==> src/rtl/keypad_pkg.sv <==
// keypad_pkg: key codes, matrix geometry, scan-result type and layout lookup
// shared by the keypad scanner and the lock FSM.
package keypad_pkg;

  localparam logic [3:0] KEY_STAR = 4'hA;
  localparam logic [3:0] KEY_HASH = 4'hB;

  localparam int N_ROWS = 4;
  localparam int N_COLS = 3;

  // Outcome of one complete four-row scan
  typedef enum logic [1:0] {
    NONE   = 2'd0,
    SINGLE = 2'd1,
    MULTI  = 2'd2
  } scan_res_e;

  // Telephone layout: rows 0..2 carry digits 1..9, row 3 carries * 0 #
  function automatic logic [3:0] encode_key(input logic [1:0] row, input logic [1:0] col);
    logic [3:0] code;
    code = 4'h0;
    if (row == 2'd3) begin
      case (col)
        2'd0:    code = KEY_STAR;
        2'd1:    code = 4'h0;
        default: code = KEY_HASH;
      endcase
    end else begin
      code = {2'b00, row} * 4'd3 + {2'b00, col} + 4'd1;
    end
    return code;
  endfunction

endpackage

==> src/rtl/sync_2ff.sv <==
// sync_2ff: two-flop synchroniser for asynchronous level inputs.
module sync_2ff #(
  parameter int               WIDTH   = 1,
  parameter logic [WIDTH-1:0] RST_VAL = '0
) (
  input  logic             clk,
  input  logic             rst,
  input  logic [WIDTH-1:0] d_i,
  output logic [WIDTH-1:0] q_o
);

  logic [WIDTH-1:0] meta_q;
  logic [WIDTH-1:0] sync_q;

  // Two back-to-back flops; only sync_q may be consumed downstream
  always_ff @(posedge clk or posedge rst) begin
    if (rst) begin
      meta_q <= RST_VAL;
      sync_q <= RST_VAL;
    end else begin
      meta_q <= d_i;
      sync_q <= meta_q;
    end
  end

  assign q_o = sync_q;

endmodule

==> src/rtl/keypad_scanner.sv <==
// keypad_scanner: drives the 4x3 keypad rows, synchronises the columns,
// filters whole-scan results and reports a debounced key / multi-key press.
module keypad_scanner
  import keypad_pkg::*;
#(
  parameter int ROW_DWELL    = 125_000,
  parameter int DEBOUNCE_CNT = 20
) (
  input  logic       clk,
  input  logic       rst,
  output logic [3:0] row_n,
  input  logic [2:0] col_n,
  output logic       key_valid,
  output logic [3:0] key_code,
  output logic       multi_key
);

  localparam int DW_W  = $clog2(ROW_DWELL);
  localparam int CNT_W = $clog2(DEBOUNCE_CNT + 1);
  localparam logic [DW_W-1:0]  DWELL_LAST = DW_W'(ROW_DWELL - 1);
  localparam logic [CNT_W-1:0] CNT_MAX    = CNT_W'(DEBOUNCE_CNT);
  localparam logic [1:0]       LAST_ROW   = 2'(N_ROWS - 1);

  typedef enum logic [1:0] {RELEASED, PRESSED, BLOCKED} db_state_e;

  logic [2:0]       col_sync;

  logic [DW_W-1:0]  dwell_q, dwell_d;
  logic [1:0]       row_q, row_d;
  logic [3:0]       row_n_q, row_n_d;
  logic [1:0]       hits_q, hits_d;
  logic [3:0]       acc_code_q, acc_code_d;

  logic [2:0]       row_low;
  logic [1:0]       row_hits;
  logic [3:0]       row_code;
  logic [1:0]       sum_hits;
  logic [3:0]       sum_code;
  logic             res_vld;
  scan_res_e        res_type;
  logic [3:0]       res_code;

  scan_res_e        cand_type_q, cand_type_d;
  logic [3:0]       cand_code_q, cand_code_d;
  logic [CNT_W-1:0] stable_cnt_q, stable_cnt_d;
  logic             commit_q, commit_d;
  scan_res_e        commit_type_q;
  logic [3:0]       commit_code_q;

  db_state_e        state_q;
  logic             key_valid_q;
  logic [3:0]       key_code_q;
  logic             multi_key_q;

  sync_2ff #(
    .WIDTH   (N_COLS),
    .RST_VAL ('1)
  ) u_col_sync (
    .clk (clk),
    .rst (rst),
    .d_i (col_n),
    .q_o (col_sync)
  );

  // Row dwell timing plus per-scan accumulation of pressed intersections
  always_comb begin
    dwell_d    = dwell_q + DW_W'(1);
    row_d      = row_q;
    row_n_d    = row_n_q;
    hits_d     = hits_q;
    acc_code_d = acc_code_q;
    res_vld    = 1'b0;
    res_type   = NONE;
    res_code   = 4'h0;
    row_low    = ~col_sync;
    row_hits   = 2'd0;
    row_code   = 4'h0;
    for (int c = 0; c < N_COLS; c++) begin
      if (row_low[c]) begin
        row_hits = (row_hits == 2'd0) ? 2'd1 : 2'd2;
        row_code = encode_key(row_q, 2'(c));
      end
    end
    if (hits_q == 2'd0) begin
      sum_hits = row_hits;
    end else if (row_hits == 2'd0) begin
      sum_hits = hits_q;
    end else begin
      sum_hits = 2'd2;
    end
    sum_code = (row_hits != 2'd0) ? row_code : acc_code_q;
    if (dwell_q == DWELL_LAST) begin
      dwell_d = '0;
      row_d   = row_q + 2'd1;
      row_n_d = ~(4'b0001 << row_d);
      if (row_q == LAST_ROW) begin
        res_vld    = 1'b1;
        hits_d     = 2'd0;
        acc_code_d = 4'h0;
        if (sum_hits == 2'd0) begin
          res_type = NONE;
        end else if (sum_hits == 2'd1) begin
          res_type = SINGLE;
          res_code = sum_code;
        end else begin
          res_type = MULTI;
        end
      end else begin
        hits_d     = sum_hits;
        acc_code_d = sum_code;
      end
    end
  end

  // Scan counters and row drive
  always_ff @(posedge clk or posedge rst) begin
    if (rst) begin
      dwell_q    <= '0;
      row_q      <= 2'd0;
      row_n_q    <= 4'b1110;
      hits_q     <= 2'd0;
      acc_code_q <= 4'h0;
    end else begin
      dwell_q    <= dwell_d;
      row_q      <= row_d;
      row_n_q    <= row_n_d;
      hits_q     <= hits_d;
      acc_code_q <= acc_code_d;
    end
  end

  // Candidate filter: commit once when a result repeats DEBOUNCE_CNT scans in a row
  always_comb begin
    cand_type_d  = cand_type_q;
    cand_code_d  = cand_code_q;
    stable_cnt_d = stable_cnt_q;
    commit_d     = 1'b0;
    if (res_vld) begin
      if (res_type == cand_type_q && res_code == cand_code_q) begin
        if (stable_cnt_q != CNT_MAX) begin
          stable_cnt_d = stable_cnt_q + CNT_W'(1);
          commit_d     = (stable_cnt_d == CNT_MAX);
        end
      end else begin
        cand_type_d  = res_type;
        cand_code_d  = res_code;
        stable_cnt_d = CNT_W'(1);
        commit_d     = (CNT_MAX == CNT_W'(1));
      end
    end
  end

  // Candidate state and the one-cycle commit strobe towards the FSM
  always_ff @(posedge clk or posedge rst) begin
    if (rst) begin
      cand_type_q   <= NONE;
      cand_code_q   <= 4'h0;
      stable_cnt_q  <= '0;
      commit_q      <= 1'b0;
      commit_type_q <= NONE;
      commit_code_q <= 4'h0;
    end else begin
      cand_type_q   <= cand_type_d;
      cand_code_q   <= cand_code_d;
      stable_cnt_q  <= stable_cnt_d;
      commit_q      <= commit_d;
      commit_type_q <= res_type;
      commit_code_q <= res_code;
    end
  end

  // Debounce FSM acting only on committed results; outputs registered here
  always_ff @(posedge clk or posedge rst) begin
    if (rst) begin
      state_q     <= RELEASED;
      key_valid_q <= 1'b0;
      key_code_q  <= 4'h0;
      multi_key_q <= 1'b0;
    end else if (commit_q) begin
      case (state_q)
        RELEASED: begin
          if (commit_type_q == SINGLE) begin
            key_code_q  <= commit_code_q;
            key_valid_q <= 1'b1;
            state_q     <= PRESSED;
          end else if (commit_type_q == MULTI) begin
            multi_key_q <= 1'b1;
            state_q     <= BLOCKED;
          end
        end
        PRESSED: begin
          if (commit_type_q == NONE) begin
            key_valid_q <= 1'b0;
            state_q     <= RELEASED;
          end else if (commit_type_q == MULTI) begin
            key_valid_q <= 1'b0;
            multi_key_q <= 1'b1;
            state_q     <= BLOCKED;
          end else if (commit_code_q != key_code_q) begin
            // Rollover to another key: drop it and wait for a full release
            key_valid_q <= 1'b0;
            state_q     <= BLOCKED;
          end
        end
        BLOCKED: begin
          if (commit_type_q == NONE) begin
            key_valid_q <= 1'b0;
            multi_key_q <= 1'b0;
            state_q     <= RELEASED;
          end
        end
        default: state_q <= RELEASED;
      endcase
    end
  end

  assign row_n     = row_n_q;
  assign key_valid = key_valid_q;
  assign key_code  = key_code_q;
  assign multi_key = multi_key_q;

endmodule

==> config.mk <==
export PLATFORM = asap7
export DESIGN_NAME = keypad_scanner
export DESIGN_NICKNAME = d
export VERILOG_FILES = /design/src/rtl/keypad_pkg.sv /design/src/rtl/sync_2ff.sv /design/src/rtl/keypad_scanner.sv
export SDC_FILE = /design/constraint.sdc
export NUM_CORES = 1
export LEC_CHECK = 0
export BUFFER_PORTS_ARGS = -buffer_cell BUFx4_ASAP7_75t_R
export CAP_MARGIN = 5
export CORE_ASPECT_RATIO = 1.75
export CORE_MARGIN = 1
export CORE_UTILIZATION = 61
export CORNER = TC
export DETAILED_ROUTE_END_ITERATION = 12
export GPL_TIMING_DRIVEN = 1
export PLACE_DENSITY = 0.81
export SLEW_MARGIN = 20
export SYNTH_ARGS = -nofsm -noshare
export SYNTH_HDL_FRONTEND = slang
export SYNTH_SLANG_ARGS = --single-unit
==> constraint.sdc <==
# times in ps, capacitances in fF
create_clock -name clk -period 440 [get_ports clk]
set_clock_uncertainty 5 [all_clocks]
set_input_delay 88 -clock clk [delete_from_list [all_inputs] [get_ports clk]]
set_output_delay 88 -clock clk [all_outputs]
set_load 1 [all_outputs]
# ---- Yosys cells after proc, flatten, opt, wreduce, memory -nomap -nowiden
# Cells that the tools add are included.
dict set report op_classes {
  add_sub_neg 7
  mul 1
  n_eq_ne 19
  n_shift 1
  mux 49
  bitwise 3
  reduce_logical 16
}
# cell count
set ops {}
lappend ops {{$mux 4} 12}
lappend ops {{$mux 2} 17}
lappend ops {{$add 17x1->17 const B} 1}
lappend ops {{$eq 17x17->1 const B} 1}
lappend ops {{$mux 17} 1}
lappend ops {{$logic_not 2->1} 7}
lappend ops {{$mux 1} 14}
lappend ops {{$add 4x1->4 const B} 3}
lappend ops {{$mux 5} 2}
lappend ops {{$reduce_and 5->1} 2}
lappend ops {{$ne 2x2->1 const B} 4}
lappend ops {{$eq 2x1->1 const B} 3}
lappend ops {{$eq 2x2->1 const B} 3}
lappend ops {{$pmux 1 s3} 2}
lappend ops {{$pmux 2 s3} 1}
lappend ops {{$add 5x1->5 const B} 1}
lappend ops {{$eq 5x5->1 const B} 1}
lappend ops {{$ne 5x5->1 const B} 1}
lappend ops {{$add 4x2->4 const B} 1}
lappend ops {{$eq 4x4->1} 1}
lappend ops {{$mul 2x2->4 const B} 1}
lappend ops {{$ne 4x4->1} 1}
lappend ops {{$ne 4x4->1 const B} 1}
lappend ops {{$not 4->4} 1}
lappend ops {{other kinds (13)} 14}
dict set report totals {
  register_bits 61
  input_bits 5
  output_inout_bits 10
  elab_cells 113
}

# ---- Longest topological paths before layout
# Gate-level depths: netlist (run 1).
dict set report depth {
  ltp_word 20
  mapped_depth 11
}

# ---- Cells and area by module
# A second synthesis (run 1) with hierarchy kept.
dict set report hier_totals {
  cells_unflattened 328
  area_unflattened_um2 48.464
}
# module instances cells_each area_per_inst_um2
set modules_own_cells {}
lappend modules_own_cells {keypad_scanner 1 314 45.635}
lappend modules_own_cells {sync_2ff 1 14 2.829}

# ---- Least setup slack after synthesis (run 1)
# Ideal clock, no wire load.
dict set report synth_timing {
  kind {flip-flop to flip-flop}
  from {register dwell_q[0]}
  to {register dwell_q[16]}
  setup_ps 18.8
  arrival_ps 395.5
  required_ps 416.2
  slack_ps 20.7
  stages_incl_launch_ff 9
  period_less_slack_ps 419.3
  path_cell_list {DFFASRHQNx1 OR4x1 OR2x2 OR3x1 OR5x1 OR3x1 OR4x1 XOR2x2 AND2x2}
}
dict set report synth_via {
  elab_chain_len 2
  word_cells_on_any_way 3
  cone_classes {add/sub (1); eq/ne (1); mux (1)}
}
# element line
set synth_lines {}
lappend synth_lines {{from (decl)} keypad_scanner.sv:28} ;# logic [DW_W-1:0] dwell_q, dwell_d;
lappend synth_lines {{from (signal assigned)} keypad_scanner.sv:124} ;# dwell_q <= dwell_d;
lappend synth_lines {{$add 17x1->17 / $eq 17x17->1 (equally long branches)} {keypad_scanner.sv:67, keypad_scanner.sv:92}}
lappend synth_lines {{$mux 17 (*)} keypad_scanner.sv:92} ;# if (dwell_q == DWELL_LAST) begin
lappend synth_lines {{via dwell_d[16]} keypad_scanner.sv:28}
# The timed path passes the listed nets; every way through them passes the cells marked *.
# A chain may end at the register's enable or synchronous reset.

# ---- Worst setup path after layout (run 1)
dict set report layout_timing {
  from {register dwell_q[1]}
  to {register dwell_q[16]}
}
# Same word-level chain as after synthesis.

==> reports/metrics.cfg, run 1 <==
[yosys]
syn_area_sq_um=46.6
ys_types=33
synth_area_per_cell_sq_um=0.150
ys_warn_count=1
seq_area_frac_synth_pct=49.6
ys_ff_latch=61
async_reset_ff_share_pct=100
ys.flop_type=DFFASRHQNx1
syn_inst=311

[clock_network]
cts.htree.levels=3
cts_buffers=9
cts.sinks=61
cts_setup_buffers=0
clk_latency_ps=61
cts_root_buf=BUFx4
cts_tree=built
postCtsHoldBufs=0
clk_pin_slew_ps=19
cts_resized=0
clk_path_buf_depth=2

[sta]
slew_viol_final=0
setup_tns_ps=0
final-hold-violation-count=0
max_freq_ghz=2.36
rsz0062_at_grt=no
worst_pin_slew_ps=129
finalCritPeriodShare_pct=96.2
fin_crit_ps=423
finalSetupViolCount=0
relSlewSlack_pct=59.8

[setup_path]
cp_top_family=simple AND/OR/NAND/NOR gates
r2r_cells=8
critPathSlowestCell=DFFASRHQNx1
critical_path_buf_inv_count=0
worst_ep_required_time_ps=479
critPathCaptureType=register
cp_cell_sequence=OR4x1 > OR2x2 > OR3x1 > OR5x1 > OR3x1 > OR4x1 > XOR2x2 > AND2x2
crit_fanout=5
worst-path-stages=8
start_kind=register
cp.arrival_ps=462
critical_path_class=register to register
slowest_delay_ps=79

[finish]
n_antenna_cell=0
finalInstanceArea_sq_um=54.9
fillers=370
area_growth_pct=17.9
final_cell_mix=DFFASRHQNx1 (61), TIEHIx1 (61), INVx1 (42), AND3x1 (24), BUFx4 (23)
drive_gt1_share_pct=26.6
nNetsFinal=399
fin_util_pct=74.1

[die]
core_sq_um=74.1
ios=15
chipHeight_microns=13.6
start_util_pct=62.9
rows=42
die_w_microns=8.61
die_area_sq_um=117

[place]
portBuffers=14
dpl_cell_area_sq_um=53.1
hpwl_microns=595
place_congestion=0.532

[grt]
grt_pass1_vias=2903
grt-ovfl-total=0
grt_max_degree=29
grt_use_total_pct=8.59
grt_pass1_wl_microns=1260

[power]
power.leakage_nw=41.3
vdd_drop_max_uv=1640
powerDensity_nw_per_um2=4370
p_total_w=0.000240

[route]
first_iter_violations=61
vias=2987
wl_microns=758
drcViolationCount=0
via_per_inst=6.18
avgRoutedWirePerCell_microns=1.57
ant_nets=0
drt_pass1_iterations=4

[job]
cap_violations=0

[hold_path]
hold_depth=1
hold_path_class=input port to register

[run_status]
status=finished clean

[flip-flops by register name (all words and copies together), names as in the netlist]
name / count
key_valid: 1
u_col_sync.meta_q: 3
hits_q: 2
acc_code_q: 4
row_n: 4
commit_type_q: 2
commit_q: 1
dwell_q: 17
key_code: 4
stable_cnt_q: 5
multi_key: 1
cand_code_q: 4
row_q: 2
commit_code_q: 4
u_col_sync.q_o: 3
cand_type_q: 2
state_q: 2
[worst paths after layout]
path / to / startpoint / slack (ps)
min: u_col_sync.meta_q[0] / col_n[0] / 28
max in group asynchronous: key_code[1] / rst / 282
min in group asynchronous: row_q[1] / rst / 50
max reg2reg: dwell_q[16] / dwell_q[1] / 17
max: dwell_q[16] / dwell_q[1] / 17
min reg2reg: u_col_sync.q_o[2] / u_col_sync.meta_q[2] / 42
[power breakdown]
part           internal, W  total (W)  switching, W
Sequential       0.0000953  0.0000964    0.00000102
Clock            0.0000733   0.000127     0.0000541
Combinational   0.00000519  0.0000163     0.0000110
Total             0.000174   0.000240     0.0000661
[Yosys cell counts (5+ instances only)]
master / n / area share [%]
NOR2x1: 10 / 1.9
OR4x1: 7 / 1.5
AO21x1: 21 / 3.9
AND4x1: 10 / 2.2
XNOR2x2: 7 / 2.4
OA21x2: 14 / 3.1
DFFASRHQNx1: 61 / 50
XOR2x2: 13 / 4.5
AND2x2: 10 / 1.9
OA211x2: 10 / 2.5
AND3x1: 24 / 4.5
BUFx2: 10 / 1.6
OR3x1: 13 / 2.4
OAI21x1: 7 / 1.8
NAND2x1: 15 / 2.8
AND5x1: 5 / 1.3
AO22x1: 5 / 1.4
OR2x2: 8 / 1.5
INVx1: 43 / 4.0
[cells by family (layout without fill, tap and decap cells)]
| group | count (synthesis) | after routing | share of synthesized area [%] |
|---|---|---|---|
| AND/OR/NAND/NOR | 106 | 106 | 21.3 |
| AO/OA/AOI/OAI | 66 | 66 | 15.7 |
| XOR/XNOR | 20 | 20 | 6.88 |
| adder cells (fa/ha/maj) | 1 | 1 | 0.282 |
| other | 1 | 61 | 0.0939 |
| buffers and inverters | 56 | 84 | 6.10 |
| flip-flops | 61 | 61 | 49.6 |
[routing by layer]
metal	GRT usage [%]	wire length [microns]
M7	0	0
M6	0	0
M5	3.75	24
M4	2.25	40
M3	21.7	467
M2	13.7	225
[area by class of cell]
class                      instances  area, sq um  area share [%]
tap                               84         2.45            4.46
clock buffer                      16         1.84            3.34
inverter                          44         1.95            3.56
sequential                        61         23.1            42.1
timing repair buffer              24         2.30            4.19
tie                               61         2.67            4.86
multi-input combinational        193         20.6            37.5
[metrics by stage]
step	instances	hold WS (ps)	setup WS (ps)
final	483	28.3	16.9
after global routing	483	24.3	6.13
after CTS	483	26.7	14.0
after detailed placement	467	42.7	18.5
after global placement	467	41.7	25.5
after floorplan	371	41.6	20.7
Note: power is estimated with default switching activity, not from simulation.
==> inputs of run 2 (changes only) <==
--- a/config.mk
+++ b/config.mk
@@ -11,9 +11,11 @@
 export CORE_MARGIN = 1
 export CORE_UTILIZATION = 61
 export CORNER = TC
+export CTS_BUF_LIST = BUFx8_ASAP7_75t_R
 export DETAILED_ROUTE_END_ITERATION = 12
-export GPL_TIMING_DRIVEN = 1
+export GPL_TIMING_DRIVEN = 0
 export PLACE_DENSITY = 0.81
+export REMOVE_ABC_BUFFERS = 1
 export SLEW_MARGIN = 20
 export SYNTH_ARGS = -nofsm -noshare
 export SYNTH_HDL_FRONTEND = slang
==> run 2 against run 1 <==
Net effect:
- cell area increased by 1.8%
- first-iteration DRC count increased by 9.8%
- register-to-register slack got worse by 6 ps
- critical path type unchanged
- critical endpoint unchanged
==> reports/metrics.cfg, run 2 (same netlist as run 1, synthesis figures left out) <==
[clock_network]
clk_latency_ps=52
clk_path_buf_depth=2
cts_buffers=9
cts.htree.levels=3
cts_tree=built
cts_root_buf=BUFx8
clk_pin_slew_ps=13
cts.sinks=61

[finish]
nNetsFinal=398
final_cell_mix=DFFASRHQNx1 (61), TIEHIx1 (61), INVx1 (43), AND3x1 (24), AO21x1 (21)
drive_gt1_share_pct=26.2
top_register=dwell_q
n_antenna_cell=0
finalInstanceArea_sq_um=55.9
largestRegisters=dwell_q: 17 flops, stable_cnt_q: 5 flops
area_growth_pct=20.0
final_cell_count_no_fill=481
largest_register_ff_count=17
fin_util_pct=75.5

[power]
switchingPower_w=0.0000681
clkPwrFrac_pct=58.9
swShare_pct=24.6
p_int_w=0.000209
pwr-share-comb_pct=5.9
p_seq_share_pct=35.3
power.leakage_nw=43.3
vdd_drop_max_uv=2920
powerDensity_nw_per_um2=4960

[setup_path]
cp_top_family=simple AND/OR/NAND/NOR gates
slowest_delay_ps=76
critical_path_buf_inv_count=0
worst_ep_required_time_ps=471
critPathCaptureType=register
critPathSlowestCell=DFFASRHQNx1
start_kind=register
cp_cell_sequence=OR4x1 > OR2x2 > OR3x1 > OR5x1 > OR3x1 > OR4x1 > XOR2x2 > AND2x2
critical_path_class=register to register
crit_fanout=5
cp.arrival_ps=460

[job]
cap_violations=0

[route]
vias=3052
wl_microns=755
ant_nets=0
first_iter_violations=67
via_per_inst=6.35
drcViolationCount=0
drt_pass1_iterations=4
avgRoutedWirePerCell_microns=1.57

[sta]
max_freq_ghz=2.33
finalCritPeriodShare_pct=97.5
slew_viol_final=0
worst_pin_slew_ps=131
relSlewSlack_pct=59.0
finalSetupViolCount=0
rsz0062_at_grt=no
fin_crit_ps=429
setup_tns_ps=0
worst_slack_ps=11.2
final-hold-violation-count=0

[die]
start_util_pct=62.9
die_w_microns=8.61
rows=42
chipHeight_microns=13.6
die_area_sq_um=117
core_sq_um=74.1
ios=15

[place]
hpwl_microns=569
portBuffers=14
dpl_cell_area_sq_um=52.8
placed_cells_incl_taps=459
place_congestion=0.504
pre_cts_slack_ps=-9.13

[grt]
grt_pass1_wl_microns=1260
grt_pass1_vias=2864
grt-ovfl-total=0
grt_use_total_pct=8.40
grt_max_degree=26

[hold_path]
hold_path_class=input port to register

[run_status]
status=finished clean

==> run 2: cell count changes in the layout (fill, tap and decap cells not counted), sizes merged <==
cell / previous run / this run
BUF: 40 / 37
INV: 44 / 45
==> run 2: through the flow <==
| step | total power [W] | hold WS, ps |
|---|---|---|
| 6_report | 0.000277 | 40.6 |
| 2_1_floorplan | 0.000112 | 41.6 |
| 5_1_grt | 0.000285 | 37.8 |
| 3_3_place_gp | 0.000114 | 42.0 |
| 4_1_cts | 0.000278 | 39.3 |
| 3_5_place_dp | 0.000116 | 42.4 |
==> run 2: per-layer routing <==
metal / routed length (microns) / vias up / track usage [%]
M4: 46 / 19 / 2.80
M1: - / 1164 / -
M2: 235 / 1734 / 14.5
M5: 15 / 0 / 2.35
M3: 458 / 135 / 20.8
M6: 0 / 0 / 0
M7: 0 / - / 0
==> run 2: worst register-to-register path, delay by kind of cell (launching register included) <==
kind | cells | stage delay, ps
AND/OR/NAND/NOR | 7 | 294
flip-flops | 1 | 76
XOR/XNOR | 1 | 37
==> run 2: what timing repair did <==
action,4_1_cts,5_1_grt
endpoints found under the setup margin,5,5
setup buffers,0,7
gates cloned,0,0
hold buffers,0,0
gates resized for setup,1,0
pin swaps,0,2
==> run 2: worst paths after layout <==
path                                       from                   end  slack, ps  cells after the start
setup reg to reg                     dwell_q[0]           dwell_q[16]         11                      8
hold / removal                         col_n[0]  u_col_sync.meta_q[0]         41                      1
setup / recovery                     dwell_q[0]           dwell_q[16]         11                      8
hold reg to reg            u_col_sync.meta_q[1]     u_col_sync.q_o[1]         42                      1
max in group asynchronous                   rst     u_col_sync.q_o[0]        257                      4
min in group asynchronous                   rst       stable_cnt_q[4]         55                      2
==> run 2: layout make-up <==
cell class	instances	area, sq um
flip-flops and latches	61	23.1
multi-input cells	193	20.6
fillers	360	18.2
tie cells	61	2.67
repair buffers	23	2.62
clock buffers	14	2.45
well taps	84	2.45
inverters	44	1.95
clock inverters	1	0.0437
==> run 2: power groups by stage <==
stage	clock, W	combinational, W	sequential (W)
floorplan	0	0.0000122	0.0000996
global placement	0	0.0000141	0.0000998
detailed placement	0	0.0000160	0.0000998
CTS	0.000164	0.0000160	0.0000977
global route	0.000170	0.0000174	0.0000977
finish	0.000163	0.0000163	0.0000977
==> inputs of run 3 (changes only) <==
--- a/config.mk
+++ b/config.mk
@@ -19,4 +19,6 @@
 export SLEW_MARGIN = 20
 export SYNTH_ARGS = -nofsm -noshare
 export SYNTH_HDL_FRONTEND = slang
+export SYNTH_HIERARCHICAL = 1
+export SYNTH_MINIMUM_KEEP_SIZE = 0
 export SYNTH_SLANG_ARGS = --single-unit
==> run 3 against run 2 <==
Net effect:
- via count grew 6.4%
- synthesized cell count grew 5.5%
- final cell count grew 2.9%
- area after synthesis grew 4.0%
- worst setup slack is essentially flat
- register-to-register slack is essentially flat
- die area grew 3.2%
- non-clock buffer count shrank 7
- sequential cell count is the same
- sequential share of layout area shrank 0.73 points
- global-route usage grew 0.43 points
- clock power shrank 12%
- largest power group unchanged
- highest routed layer unchanged
==> reports/metrics.cfg, run 3 <==
[sta]
worst_pin_slew_ps=143
finalCritPeriodShare_pct=97.5
fin_crit_ps=429
max_freq_ghz=2.33
slew_viol_final=0
final-hold-violation-count=0
rsz0062_at_grt=no
setup_tns_ps=0
finalSetupViolCount=0
relSlewSlack_pct=55.5

[grt]
grt-ovfl-total=0
grt_pass1_wl_microns=1370
grt_pass1_vias=3182
grt_use_total_pct=8.82
grt_max_degree=23

[power]
switchingPower_w=0.0000763
p_int_w=0.000183
power.leakage_nw=43.0
p_seq_share_pct=37.2
swShare_pct=29.4
pwr-share-comb_pct=7.8
vdd_drop_max_uv=1940
clkPwrFrac_pct=55.1
powerDensity_nw_per_um2=4560

[setup_path]
r2r_slack_ps=11
timing.rr.start=dwell_q[0]
crit_fanout=6
crit_path_end=dwell_q[14]
worst_ep_required_time_ps=470
cp.arrival_ps=459
critical_path_class=register to register
critPathCaptureType=register
cp-startpoint=dwell_q[0]
r2r_cells=8
start_kind=register
r2r-end=dwell_q[14]

[hold_path]
hold_path_class=input port to register

[die]
die_area_sq_um=120
rows=43
chipHeight_microns=13.8
ios=15
start_util_pct=62.3
die_w_microns=8.74
core_sq_um=77.7

[yosys]
synth_area_leaders=DFFASRHQNx1 (48%), OAI21x1 (4.3%), INVx1 (3.7%), OR3x1 (3.4%), OA21x2 (3.4%)
ys.flop_type=DFFASRHQNx1
synth_area_per_cell_sq_um=0.148
ys_types=37
syn_inst=328
synth_top_area_cell=DFFASRHQNx1
yosysTopAreaCellShare_pct=47.7
async_reset_ff_share_pct=100
ys_ff_latch=61
synthTopCellsByCount=DFFASRHQNx1 (61), INVx1 (41), OR3x1 (19)
ys_warn_count=33
seq_area_frac_synth_pct=47.7
syn_area_sq_um=48.5
yosysMostFrequentCell=DFFASRHQNx1

[route]
first_iter_violations=51
wl_microns=807
drt_pass1_iterations=2
drcViolationCount=0
vias=3247
ant_nets=0
avgRoutedWirePerCell_microns=1.63
via_per_inst=6.56

[finish]
final_cell_mix=DFFASRHQNx1 (61), TIEHIx1 (61), INVx1 (42), OR3x1 (19)
area_growth_pct=17.4
largest_register_ff_count=17
top_register=dwell_q
finalInstanceArea_sq_um=56.9
largestRegisters=dwell_q: 17 flops, stable_cnt_q: 5 flops
n_antenna_cell=0
nNetsFinal=409
drive_gt1_share_pct=25.9

[clock_network]
clk_latency_ps=53
cts_tree=built
cts.htree.levels=3
cts_root_buf=BUFx8
postCtsHoldBufs=0
cts_buffers=9
cts.sinks=61
clk_path_buf_depth=2
clk_pin_slew_ps=15

[place]
portBuffers=14
place_congestion=0.564
hpwl_microns=599
dpl_cell_area_sq_um=54.8

[job]
cap_violations=0

[run_status]
status=finished clean

run 3: cell count changes after synthesis, moves of 3 or more:
cell     previous run  this run
OAI21x1             7        18
INVx3               0         7
AND3x1             24        18
OR3x1              13        19
AO22x1              5         1
BUFx2              10         6
XOR2x2             13         9
AO21x1             21        18
AO32x1              0         3
OR5x1               1         4
run 3: worst min path at each step:
stage	end	cells past startpoint	start
floorplan	u_col_sync/q_o[0]	1	u_col_sync/meta_q[0]
global placement	u_col_sync/q_o[0]	1	u_col_sync/meta_q[0]
detailed placement	u_col_sync/q_o[0]	1	u_col_sync/meta_q[0]
CTS	u_col_sync/meta_q[0]	1	col_n[0]
global route	u_col_sync/meta_q[0]	1	col_n[0]
finish	u_col_sync/meta_q[0]	1	col_n[0]
run 3: metal layers:
metal / global-route usage (%) / wire [microns] / up-vias / share of wire [%]
M7: 0 / 0 / - / 0
M1: - / - / 1217 / -
M5: 3.91 / 30 / 0 / 3.7
M6: 0 / 0 / 0 / 0
M3: 20.3 / 471 / 155 / 58
M4: 2.70 / 48 / 30 / 5.9
M2: 15.9 / 257 / 1845 / 32
run 3: cell families after synthesis:
logic type                count (synthesis)  synth area share [%]
and+or+nand+nor                         111                  21.5
AOI/OAI and AO/OA                        77                  18.1
other                                     2                 0.181
DFF                                      61                  47.7
buffers and inverters                    59                  6.50
xor gates and xnor gates                 18                  5.99
run 3: through the flow:
stage / hold WS [ps] / setup slack [ps] / util (%) / cells / power (W)
2_1_floorplan: 46.4 / 34.0 / - / 377 / 0.000114
3_3_place_gp: 47.2 / 6.23 / 69.7 / 477 / 0.000117
3_5_place_dp: 48.1 / 4.50 / 70.5 / 479 / 0.000119
4_1_cts: 37.0 / 3.35 / 73.2 / 495 / 0.000260
5_1_grt: 36.5 / 0.328 / 73.2 / 495 / 0.000267
6_report: 39.4 / 11.2 / 73.2 / 495 / 0.000260
run 3: what timing repair did:
item / 4_1_cts / 5_1_grt
endpoints found under the setup margin: 0 / 8
setup buffers: 0 / 0
gates resized for setup: 0 / 1
run 3: layout make-up:
cell class	count	area, sq um
Clock buffer	10	1.75
Clock inverter	6	0.365
Fill cell	407	20.8
Inverter	49	2.38
Multi-Input combinational cell	206	22.1
Sequential cell	61	23.1
Tap cell	86	2.51
Tie cell	61	2.67
Timing Repair Buffer	16	2.01
run 3: critical path, stage by stage (launching register included):
cell         delay [ps]
DFFASRHQNx1          81
OR4x1                55
OR4x1                55
OR3x1                40
OR2x2                32
OR3x1                43
OR3x1                42
XOR2x2               38
AND2x4               18
run 3: power groups by stage:
stage | combinational [W] | clock [W] | sequential, W
2_1_floorplan | 0.0000156 | 0 | 0.0000987
3_3_place_gp | 0.0000180 | 0 | 0.0000988
3_5_place_dp | 0.0000199 | 0 | 0.0000988
4_1_cts | 0.0000199 | 0.000144 | 0.0000966
5_1_grt | 0.0000214 | 0.000149 | 0.0000965
6_report | 0.0000202 | 0.000143 | 0.0000965
